Note: the PDK is modified. The flow below ran on IHP SG13G2 with a modified .lib file, in which the cells' delays, pin capacitances and power were randomly rescaled. The results are therefore not those of the original IHP SG13G2. The other PDK files (.lef, .gds, wire RC) are unchanged.

--- config.mk ---
export PLATFORM = ihp-sg13g2
export DESIGN_NAME = shifter_iterativ
export DESIGN_NICKNAME = d
export VERILOG_FILES = /design/src/rtl/shifter_iterativ.sv
export SDC_FILE = /design/constraint.sdc
export NUM_CORES = 1
export LEC_CHECK = 0
export BUFFER_PORTS_ARGS = -buffer_cell sg13g2_buf_4
export CAP_MARGIN = 20
export CORE_MARGIN = 22
export CORE_UTILIZATION = 25
export CTS_CLUSTER_SIZE = 8
export DETAILED_ROUTE_END_ITERATION = 10
export LIB_FILES = /design/modified/sg13g2_stdcell_typ_1p20V_25C.lib
export PLACE_DENSITY = 0.43
export SYNTH_ARGS = -nofsm -noshare
export SYNTH_HDL_FRONTEND = slang
export SYNTH_SLANG_ARGS = --single-unit
--- constraint.sdc ---
create_clock -name Clock -period 1 [get_ports Clock]
set_clock_uncertainty 0.05 [all_clocks]
set_input_delay 0.2 -clock Clock [delete_from_list [all_inputs] [get_ports Clock]]
set_output_delay 0.2 -clock Clock [all_outputs]
set_load 0.01 [all_outputs]
--- src/rtl/shifter_iterativ.sv ---
// Iterative SLL/SRA shifter: moves the operand one bit per clock under a
// Start/Done handshake, replacing a combinational barrel shifter.
`timescale 1ns/1ps

module shifter_iterativ #(
  parameter int WIDTH = 16,
  parameter int SHW   = 4
) (
  input  logic             Clock,
  input  logic             Resetn,
  input  logic             Start,
  input  logic [WIDTH-1:0] A,
  input  logic [SHW-1:0]   Shamt,
  input  logic             Drejtimi,
  output logic             Busy,
  output logic             Done,
  output logic [WIDTH-1:0] Rezultati
);

  localparam logic [1:0] S_IDLE  = 2'd0;
  localparam logic [1:0] S_SHIFT = 2'd1;
  localparam logic [1:0] S_DONE  = 2'd2;

  logic [1:0]       r_state;
  logic [SHW-1:0]   r_count;
  logic             r_mode;
  logic [WIDTH-1:0] r_data;
  logic             w_accept;

  // DONE accepts too, so a new op can start back-to-back without an IDLE cycle.
  assign w_accept = Start && ((r_state == S_IDLE) || (r_state == S_DONE));

  // NOTE: sequential state uses non-blocking assignments so every register
  // samples pre-edge values; blocking here would chain updates within one edge.
  always_ff @(posedge Clock or negedge Resetn) begin
    if (!Resetn) begin
      r_state <= S_IDLE;
      r_count <= '0;
      r_mode  <= 1'b0;
      r_data  <= '0;
    end else if (w_accept) begin
      r_data  <= A;
      r_count <= Shamt;
      r_mode  <= Drejtimi;
      r_state <= (Shamt != '0) ? S_SHIFT : S_DONE;
    end else begin
      case (r_state)
        S_SHIFT: begin
          if (r_mode) r_data <= {r_data[WIDTH-1], r_data[WIDTH-1:1]};
          else        r_data <= {r_data[WIDTH-2:0], 1'b0};
          r_count <= r_count - SHW'(1);
          if (r_count == SHW'(1)) r_state <= S_DONE;
        end
        S_DONE:  r_state <= S_IDLE;
        S_IDLE:  r_state <= S_IDLE;
        default: r_state <= S_IDLE;
      endcase
    end
  end

  // Outputs decode straight from state, so no input reaches an output combinationally.
  assign Busy      = (r_state == S_SHIFT);
  assign Done      = (r_state == S_DONE);
  assign Rezultati = r_data;

endmodule
--- ihp-sg13g2_excerpts/config.mk ---
# From ihp-sg13g2/config.mk (excerpt)
# A value set with ?= is a default, which the design's own settings replace.
export DONT_USE_CELLS += \
sg13g2_lgcp_1 \
sg13g2_sighold \
sg13g2_slgcp_1 \
sg13g2_dfrbp_2
export CORE_MARGIN ?= 17.5
export PLACE_DENSITY ?= 0.65
export MIN_ROUTING_LAYER    ?= Metal2
export MAX_ROUTING_LAYER    ?= Metal5
--- ihp-sg13g2_excerpts/tech.lef ---
# From ihp-sg13g2/lef/sg13g2_tech.lef (excerpt)
LAYER Metal2
  TYPE ROUTING ;
  DIRECTION VERTICAL ;
  PITCH 0.48 ;
  WIDTH 0.20 ;
END Metal2
LAYER Metal3
  TYPE ROUTING ;
  DIRECTION HORIZONTAL ;
  PITCH 0.42 ;
  WIDTH 0.20 ;
END Metal3
LAYER Metal4
  TYPE ROUTING ;
  DIRECTION VERTICAL ;
  PITCH 0.48 ;
  WIDTH 0.20 ;
END Metal4
LAYER Metal5
  TYPE ROUTING ;
  DIRECTION HORIZONTAL ;
  PITCH 0.42 ;
  WIDTH 0.20 ;
END Metal5
# From ihp-sg13g2/lef/sg13g2_stdcell.lef (excerpt)
SITE CoreSite
  CLASS CORE ;
  SIZE 0.48 BY 3.78 ;
END CoreSite
--- ihp-sg13g2_excerpts/setRC.tcl ---
# From ihp-sg13g2/setRC.tcl (excerpt)
# kohm/um and pF/um, for estimates until the routed wires are extracted.
set_layer_rc -layer Metal2 -resistance 2.53519E-03 -capacitance 1.69121E-04
set_layer_rc -layer Metal3 -resistance 1.54329E-03 -capacitance 1.82832E-04
set_layer_rc -layer Metal4 -resistance 6.31424E-04 -capacitance 1.66454E-04
set_layer_rc -layer Metal5 -resistance 6.84051E-04 -capacitance 8.57431E-05
set_wire_rc -signal -resistance 2.07259E-03 -capacitance 1.73072E-04
set_wire_rc -clock -resistance 2.48603E-03 -capacitance 1.44812E-04
--- ihp-sg13g2_excerpts/modified/cells.lib ---
/* modified .lib: these are not the original PDK's values */
/* Excerpt of the modified library that the flow read. It holds, for a selection of cell families,
   the type with the most instances after synthesis. It also covers part of the worst setup path
   after synthesis. Some of that path's arcs have their delay table, with only the index points near
   the path's slews and loads. Where several tables fit an arc's edges, the slowest sets its delay;
   tables that set no delay on this path are left out. The other tables are samples, cut to their
   first index points. Other cells, attributes and tables are omitted. */
/* /design/modified/sg13g2_stdcell_typ_1p20V_25C.lib (modified) */
library (sg13g2_stdcell_typ_1p20V_25C) {
  delay_model : table_lookup;
  capacitive_load_unit (1,pf);
  leakage_power_unit : "1pW";
  time_unit : "1ns";
  voltage_unit : "1V";
  nom_voltage : 1.2;
  power_lut_template (POWER_7x7ds1) {
    variable_1 : input_transition_time;
    variable_2 : total_output_net_capacitance;
  }
  lu_table_template (TIMING_DELAY_7x7ds1) {
    variable_1 : input_net_transition;
    variable_2 : total_output_net_capacitance;
  }
  power_lut_template (passive_POWER_7x1ds1) {
    variable_1 : input_transition_time;
  }
  cell (sg13g2_a221oi_1) {
    area : 14.5152;
    cell_leakage_power : 228.891;
    pin (Y) {
      direction : "output";
      function : "!((A1*A2)+(B1*B2)+C1)";
      timing () {
        related_pin : "A1";
        timing_sense : negative_unate;
        timing_type : combinational;
        cell_rise (TIMING_DELAY_7x7ds1) {
          index_1 ("0.0186, 0.0966");
          index_2 ("0.001, 0.0234");
          values ( \
            "0.0939752, 0.270468", \
            "0.118921, 0.297264" \
          );
        }
      }
    }
    pin (A1) {
      direction : "input";
      capacitance : 0.00302588;
    }
    pin (A2) {
      direction : "input";
      capacitance : 0.00306252;
    }
    pin (B1) {
      direction : "input";
      capacitance : 0.00298302;
    }
    pin (B2) {
      direction : "input";
      capacitance : 0.003081;
    }
    pin (C1) {
      direction : "input";
      capacitance : 0.00291302;
    }
  }
  cell (sg13g2_and2_1) {
    area : 9.072;
    cell_leakage_power : 105.96;
    pin (X) {
      direction : "output";
      function : "(A*B)";
      timing () {
        related_pin : "A";
        timing_sense : positive_unate;
        timing_type : combinational;
        cell_rise (TIMING_DELAY_7x7ds1) {
          index_1 ("0.0186, 0.0966");
          index_2 ("0.001, 0.0234");
          values ( \
            "0.0643086, 0.13103", \
            "0.0955326, 0.163198" \
          );
        }
      }
    }
    pin (A) {
      direction : "input";
      capacitance : 0.00205947;
    }
    pin (B) {
      direction : "input";
      capacitance : 0.00205426;
    }
  }
  cell (sg13g2_buf_16) {
    area : 45.36;
    pin (X) {
      direction : "output";
      function : "A";
      timing () {
        related_pin : "A";
        timing_sense : positive_unate;
        timing_type : combinational;
        cell_rise (TIMING_DELAY_7x7ds1) {
          index_1 ("0.0186, 0.0966");
          index_2 ("0.001, 0.3744");
          values ( \
            "0.0397384, 0.0922588", \
            "0.0664631, 0.119831" \
          );
        }
      }
    }
    pin (A) {
      direction : "input";
      capacitance : 0.0148334;
    }
  }
  cell (sg13g2_buf_8) {
    area : 23.5872;
    cell_leakage_power : 803.52;
    pin (X) {
      direction : "output";
      function : "A";
      timing () {
        related_pin : "A";
        timing_sense : positive_unate;
        timing_type : combinational;
        cell_rise (TIMING_DELAY_7x7ds1) {
          index_1 ("0.0186, 0.0966");
          index_2 ("0.001, 0.1872");
          values ( \
            "0.039668, 0.0913848", \
            "0.0665117, 0.119063" \
          );
        }
      }
      internal_power () {
        related_pin : "A";
        rise_power (POWER_7x7ds1) {
          index_1 ("0.0186, 0.0966");
          index_2 ("0.001, 0.1872");
          values ( \
            "0.0357988, 0.0398931", \
            "0.0350936, 0.0379267" \
          );
        }
      }
    }
    pin (A) {
      direction : "input";
      capacitance : 0.00745223;
    }
  }
  cell (sg13g2_dfrbpq_1) {
    area : 48.9888;
    cell_leakage_power : 730.038;
    pin (Q) {
      direction : "output";
      function : "IQ";
      timing () {
        related_pin : "CLK";
        timing_sense : non_unate;
        timing_type : rising_edge;
        cell_rise (TIMING_DELAY_7x7ds1) {
          index_1 ("0.0186, 0.0966, 0.174");
          index_2 ("0.001, 0.0234");
          values ( \
            "0.154749, 0.21934", \
            "0.191944, 0.257105", \
            "0.217356, 0.282398" \
          );
        }
      }
    }
    pin (CLK) {
      direction : "input";
      capacitance : 0.00293586;
      internal_power () {
        rise_power (passive_POWER_7x1ds1) {
          index_1 ("0.0186, 0.0966, 0.174");
          values ( \
            "0.0173435, 0.016737, 0.0167784" \
          );
        }
      }
    }
    pin (D) {
      direction : "input";
      capacitance : 0.0015048;
    }
    pin (RESET_B) {
      direction : "input";
      capacitance : 0.00539186;
    }
    ff (IQ,IQN) {
      clear : "RESET_B'";
      clocked_on : "CLK";
      next_state : "D";
    }
  }
  cell (sg13g2_inv_1) {
    area : 5.4432;
    cell_leakage_power : 62.3732;
    pin (Y) {
      direction : "output";
      function : "!(A)";
      timing () {
        related_pin : "A";
        timing_sense : negative_unate;
        timing_type : combinational;
        cell_rise (TIMING_DELAY_7x7ds1) {
          index_1 ("0.0186, 0.0966, 0.174");
          index_2 ("0.001, 0.0234, 0.039");
          values ( \
            "0.0250889, 0.103574, 0.156327", \
            "0.0485967, 0.155402, 0.210257", \
            "0.0603403, 0.196457, 0.257709" \
          );
        }
      }
    }
    pin (A) {
      direction : "input";
      capacitance : 0.00318287;
    }
  }
  cell (sg13g2_mux2_1) {
    area : 18.144;
    cell_leakage_power : 359.655;
    pin (X) {
      direction : "output";
      function : "(!S*A0)+(S*A1)";
      timing () {
        related_pin : "A0";
        timing_sense : positive_unate;
        timing_type : combinational;
        cell_fall (TIMING_DELAY_7x7ds1) {
          index_1 ("0.0186, 0.0966");
          index_2 ("0.001, 0.0234, 0.039");
          values ( \
            "0.0826076, 0.145874, 0.177729", \
            "0.109466, 0.173658, 0.205673" \
          );
        }
      }
      timing () {
        related_pin : "S";
        timing_sense : negative_unate;
        timing_type : combinational;
        when : "(A0 * !A1)";
        cell_fall (TIMING_DELAY_7x7ds1) {
          index_1 ("0.0186, 0.0966");
          index_2 ("0.001, 0.0234");
          values ( \
            "0.117816, 0.173981", \
            "0.146193, 0.202297" \
          );
        }
      }
      internal_power () {
        related_pin : "S";
        rise_power (POWER_7x7ds1) {
          index_1 ("0.0186, 0.0966, 0.174");
          index_2 ("0.001, 0.0234, 0.039");
          values ( \
            "0.0107106, 0.0111597, 0.0111921", \
            "0.0106028, 0.0110291, 0.0110981", \
            "0.010566, 0.0109088, 0.0109815" \
          );
        }
      }
    }
    pin (A0) {
      direction : "input";
      capacitance : 0.00261372;
    }
    pin (A1) {
      direction : "input";
      capacitance : 0.00271153;
    }
    pin (S) {
      direction : "input";
      capacitance : 0.00474729;
    }
  }
  cell (sg13g2_nand2b_1) {
    area : 9.072;
    cell_leakage_power : 133.763;
    pin (Y) {
      direction : "output";
      function : "!(!A_N*B)";
      timing () {
        related_pin : "A_N";
        timing_sense : positive_unate;
        timing_type : combinational;
        cell_rise (TIMING_DELAY_7x7ds1) {
          index_1 ("0.0186, 0.0966");
          index_2 ("0.001, 0.0234, 0.039");
          values ( \
            "0.0364629, 0.0822941, 0.112759", \
            "0.0598088, 0.106039, 0.136635" \
          );
        }
      }
    }
    pin (A_N) {
      direction : "input";
      capacitance : 0.00183859;
    }
    pin (B) {
      direction : "input";
      capacitance : 0.0024808;
    }
  }
  cell (sg13g2_nor2b_2) {
    area : 12.7008;
    pin (Y) {
      direction : "output";
      function : "!(A+!B_N)";
      timing () {
        related_pin : "B_N";
        timing_sense : positive_unate;
        timing_type : combinational;
        cell_rise (TIMING_DELAY_7x7ds1) {
          index_1 ("0.0186, 0.0966");
          index_2 ("0.001, 0.0468, 0.078");
          values ( \
            "0.0871986, 0.23752, 0.337196", \
            "0.129408, 0.279861, 0.379853" \
          );
        }
      }
    }
    pin (A) {
      direction : "input";
      capacitance : 0.0044806;
    }
    pin (B_N) {
      direction : "input";
      capacitance : 0.00211757;
    }
  }
  cell (sg13g2_nor3_1) {
    area : 9.072;
    cell_leakage_power : 81.7723;
    pin (Y) {
      direction : "output";
      function : "!(A+B+C)";
    }
    pin (A) {
      direction : "input";
      capacitance : 0.00237867;
    }
    pin (B) {
      direction : "input";
      capacitance : 0.00238759;
    }
    pin (C) {
      direction : "input";
      capacitance : 0.00229002;
    }
  }
  cell (sg13g2_o21ai_1) {
    area : 9.072;
    cell_leakage_power : 197.558;
    pin (Y) {
      direction : "output";
      function : "!((A1+A2)*B1)";
      timing () {
        related_pin : "A1";
        timing_sense : negative_unate;
        timing_type : combinational;
        cell_rise (TIMING_DELAY_7x7ds1) {
          index_1 ("0.0186, 0.0966, 0.174");
          index_2 ("0.001, 0.0234");
          values ( \
            "0.0741941, 0.248226", \
            "0.105837, 0.284196", \
            "0.126411, 0.314979" \
          );
        }
      }
    }
    pin (A1) {
      direction : "input";
      capacitance : 0.00330412;
    }
    pin (A2) {
      direction : "input";
      capacitance : 0.00327379;
    }
    pin (B1) {
      direction : "input";
      capacitance : 0.00314544;
    }
  }
  cell (sg13g2_or3_1) {
    area : 12.7008;
    cell_leakage_power : 91.4423;
    pin (X) {
      direction : "output";
      function : "(A+B+C)";
      timing () {
        related_pin : "A";
        timing_sense : positive_unate;
        timing_type : combinational;
        cell_rise (TIMING_DELAY_7x7ds1) {
          index_1 ("0.0186, 0.0966, 0.174");
          index_2 ("0.001, 0.0234, 0.039");
          values ( \
            "0.0574552, 0.117655, 0.156557", \
            "0.0938434, 0.154395, 0.193261", \
            "0.118583, 0.180106, 0.218938" \
          );
        }
      }
    }
    pin (A) {
      direction : "input";
      capacitance : 0.00277583;
    }
    pin (B) {
      direction : "input";
      capacitance : 0.00270456;
    }
    pin (C) {
      direction : "input";
      capacitance : 0.0025713;
    }
  }
  cell (sg13g2_xnor2_1) {
    area : 14.5152;
    cell_leakage_power : 163.604;
    pin (Y) {
      direction : "output";
      function : "!(A^B)";
      timing () {
        related_pin : "A";
        timing_sense : non_unate;
        timing_type : combinational;
        cell_rise (TIMING_DELAY_7x7ds1) {
          index_1 ("0.0186, 0.0966");
          index_2 ("0.001, 0.0234, 0.039");
          values ( \
            "0.0576599, 0.1976, 0.292928", \
            "0.0868541, 0.231698, 0.327412" \
          );
        }
      }
    }
    pin (A) {
      direction : "input";
      capacitance : 0.00517205;
    }
    pin (B) {
      direction : "input";
      capacitance : 0.00468125;
    }
  }
}
Results with the modified .lib:
# [Cells and area after synthesis, for the excerpt's cell types]
[synth_cell_usage] cell="mux2_1" count=36 area_um2=653.2
[synth_cell_usage] cell="dfrbpq_1" count=23 area_um2=1126.7
[synth_cell_usage] cell="inv_1" count=6 area_um2=32.7
[synth_cell_usage] cell="buf_8" count=4 area_um2=94.3
[synth_cell_usage] cell="and2_1" count=4 area_um2=36.3
[synth_cell_usage] cell="o21ai_1" count=4 area_um2=36.3
[synth_cell_usage] cell="a221oi_1" count=3 area_um2=43.5
[synth_cell_usage] cell="nand2b_1" count=3 area_um2=27.2
[synth_cell_usage] cell="nor3_1" count=3 area_um2=27.2
[synth_cell_usage] cell="or3_1" count=2 area_um2=25.4
[synth_cell_usage] cell="buf_16" count=1 area_um2=45.4
[synth_cell_usage] cell="xnor2_1" count=1 area_um2=14.5
[synth_cell_usage] cell="nor2b_2" count=1 area_um2=12.7
[synth_cell_usage] cell="types not in the excerpt (16)" count=27 area_um2=333.8
[synth_cell_usage] cell="all cells" count=118 area_um2=2509.3

# [Slew, load and delay along the worst setup path after synthesis]
# OpenSTA, ideal clock, no wires.
[synth_path_start] path_kind="input to register" port_arrival_ns=0.2000
[synth_arcs] cell="nor2b_2" arc="B_N to Y" edges="rise to rise" in_slew_ns=0.0000 output_load_pF=0.0076 cell_delay_ns=0.0987 t_out_ns=0.2987
[synth_arcs] cell="buf_8" arc="A to X" edges="rise to rise" in_slew_ns=0.0610 output_load_pF=0.0535 cell_delay_ns=0.0689 t_out_ns=0.3677
[synth_arcs] cell="buf_16" arc="A to X" edges="rise to rise" in_slew_ns=0.0294 output_load_pF=0.0425 cell_delay_ns=0.0493 t_out_ns=0.4169
[synth_arcs] cell="mux2_1" arc="S to X" edges="rise to fall" in_slew_ns=0.0178 output_load_pF=0.0026 cell_delay_ns=0.1214 t_out_ns=0.5384
[synth_arcs] cell="mux2_1" arc="A0 to X" edges="fall to fall" in_slew_ns=0.0295 output_load_pF=0.0015 cell_delay_ns=0.0878 t_out_ns=0.6262
[synth_capture] t_arrival_ns=0.6262 required_time_ns=0.8310 slack_ns=0.2048

Results with the modified .lib:
==> flow_summary.yaml <==
logic_synthesis:
  synth_nets: 142
  syn_area_um2: 2510
  yosysSeqAreaShare_pct: 44.9
  yosysWarnings: 1
  syn_inst: 118
  ys_ff_latch: 23
  avgSynthCellArea_um2: 21.3
  synth_cell_types: 29
floorplanning:
  initial_core_util_pct: 25.6
  die_h_um: 144
  die_area_um2: 20800
  taps: 0
  die_x_um: 144
  ioPinCount: 42
  num_rows: 26
  core-area_um2: 9810
sta:
  rsz0062_at_grt: "no"
  fin_crit_sh_pct: 92.4
  hold_viol: 0
  drv_fanout: 0
  fmax_mhz: 1080
  max_slew_margin_pct: 90.4
  worstMarginPinSlew_ns: 0.240
  setup-tns-final_ns: 0
  period_minus_slack_ns: 0.924
  setup_viol: 0
  slew_violations: 0
critical_path:
  crit_required_ns: 0.75
  reg2reg_depth: 6
  end_kind: "output pin"
  reg2reg_from: "r_state[0]"
  path_max_fanout: 5
  cpMaxStageDelayCell: "dfrbpq_1"
  crit_chain: "nand2b_2, inv_4, buf_1, buf_4"
  startpoint: "r_state[0]"
  critPathKind: "reg2out"
  worstSetupStartpointType: "flop"
  arrival_ns: 0.67
  critPathMaxStageDelay_ns: 0.22
hold_path:
  hp-start: "Drejtimi"
  hold_class: "in2reg"
  holdPathStages: 3
finish:
  design_area_um2: 3140
  nNetsFinal: 198
  multiInputGateArea_um2: 1180
  area_delta_synth_final_pct: 24.9
  fillers: 666
  ff_latch_area_um2: 1130
  antenna_cells: 0
  layout-drive-gt1-share_pct: 34.7
route:
  drt_iter0_markers: 48
  vias_per_cell: 5.69
  num_vias: 985
  wl_mm: 5.19
  wl_per_cell_um: 30.0
  route.detailed.drc: 0
  ant_nets: 0
  drt_first_pass_iters: 4
clock_network:
  cts_hold_buf: 0
  cts_tree: "done"
  htree_levels: 2
  clock_sinks: 23
  root_buffer: "buf_4"
  cts.path.max_buffers: 2
  clkTransAtPathRegs_ns: 0.03
  cts_made_buffers: 5
  cts_resized: 0
  postCtsSetupRepairBufs: 0
  insertion_delay_ns: 0.13
placed_design:
  dp.final_hpwl_mm: 4.20
  globalplace.congestion: 0.514
  port_buffers: 41
  placed_area_um2: 3060
grt:
  track_usage_pct: 3.59
  grt_pass1_wl_mm: 8.15
  grt_pass1_vias: 1142
  grt-ovfl-total: 0
  grt_antenna_before_repair: 0
  grt_max_degree: 9
power_and_ir_drop:
  cellPowerDensity_nw_per_um2: 1860
  ir_drop_mv: 11.1
  cellLeakagePower_nw: 676
status:
  status: "finished clean"
flow_run:
  drv_cap: 0
## cell usage after synthesis
library cell,count,area (µm²)
nor4_1,2,21.8
a21o_1,1,12.7
and2_1,4,36.3
dfrbpq_1,23,1130
and4_1,1,14.5
buf_16,1,45.4
nor2b_1,1,9.07
nand2b_2,1,14.5
xnor2_1,1,14.5
inv_4,1,10.9
nor2_2,1,10.9
a21oi_1,2,18.1
buf_2,1,9.07
nor3_1,3,27.2
mux2_2,6,120
or4_1,1,14.5
a221oi_1,3,43.5
buf_8,4,94.3
mux2_1,36,653
nand2_1,3,21.8
a22oi_1,1,10.8
o21ai_1,4,36.3
nor2b_2,1,12.7
buf_4,1,14.5
inv_1,6,32.7
nand2b_1,3,27.2
or2_1,1,9.07
or3_1,2,25.4
nor2_1,3,21.8
## state kept, by name, summed over array words and instances, names as in the netlist
name and cells:
Rezultati 16, r_state 2, r_count 4, r_mode 1
## through the flow
step	instances	util [%]	setup slack, ns	hold WS, ns	power, mW
final	173	32.0	0.0764	0.151	5.83
after global routing	173	32.0	0.00706	0.160	6.15
after CTS	173	32.0	0.0523	0.144	5.91
after detailed placement	167	31.2	0.0209	0.252	5.49
after global placement	167	31.2	0.0273	0.256	5.49
after floorplan	118	-	0.205	0.233	4.90
## final cells by class
cell class	instances	area share, %
repair buffers	56	22.7
inverters	7	1.39
multi-input cells	81	37.5
clock inverters	1	0.174
clock buffers	5	2.31
flip-flops and latches	23	35.9
## critical path: cells and delay by family, from the launching register on
family	cells	cell delay, ns
simple gates	1	0.08
flops	1	0.22
buf+inv	3	0.25
## cells in the final DEF, fill, tap and decap left out, drive strengths merged, types with 3 or more instances in the layout
cell type and n:
nor3 3, nand2 3, and2 4, o21ai 4, inv 8, nand2b 4
mux2 42, dfrbpq 23, buf 61, a221oi 3, nor2 4
## power by group
part	switching, mW	internal [mW]
Combinational	0.733	1.46
Clock	0.215	0.183
Sequential	0.267	2.97
## path summary, 6_finish.rpt
check                                     to  slack, ns
min in group asynchronous         r_count[3]       0.19
max in group asynchronous       Rezultati[9]       0.53
worst max register to register    r_count[2]       0.09
worst max-delay path                    Busy       0.08
worst min register to register    r_count[1]       0.26
worst min-delay path                  r_mode       0.15
## cells by family (layout without fill, tap and decap cells)
kind of cell           after synthesis  count (layout)  share of synthesized area, %
AO/OA/AOI/OAI                       11              11                          4.84
buffers and inverters               14              69                          8.24
XOR/XNOR                             1               1                         0.578
AND/OR/NAND/NOR                     27              27                          10.6
flip-flops                          23              23                          44.9
multiplexers                        42              42                          30.8
## metal layers
layer / track usage (%) / vias to the layer above / wire [µm]
Metal1: - / 550 / -
Metal2: 9.43 / 431 / 2980
Metal3: 5.41 / 4 / 2190
Metal4: 0 / 0 / 10
Metal5: 0 / - / 0
(Power assumes the default switching activity.)
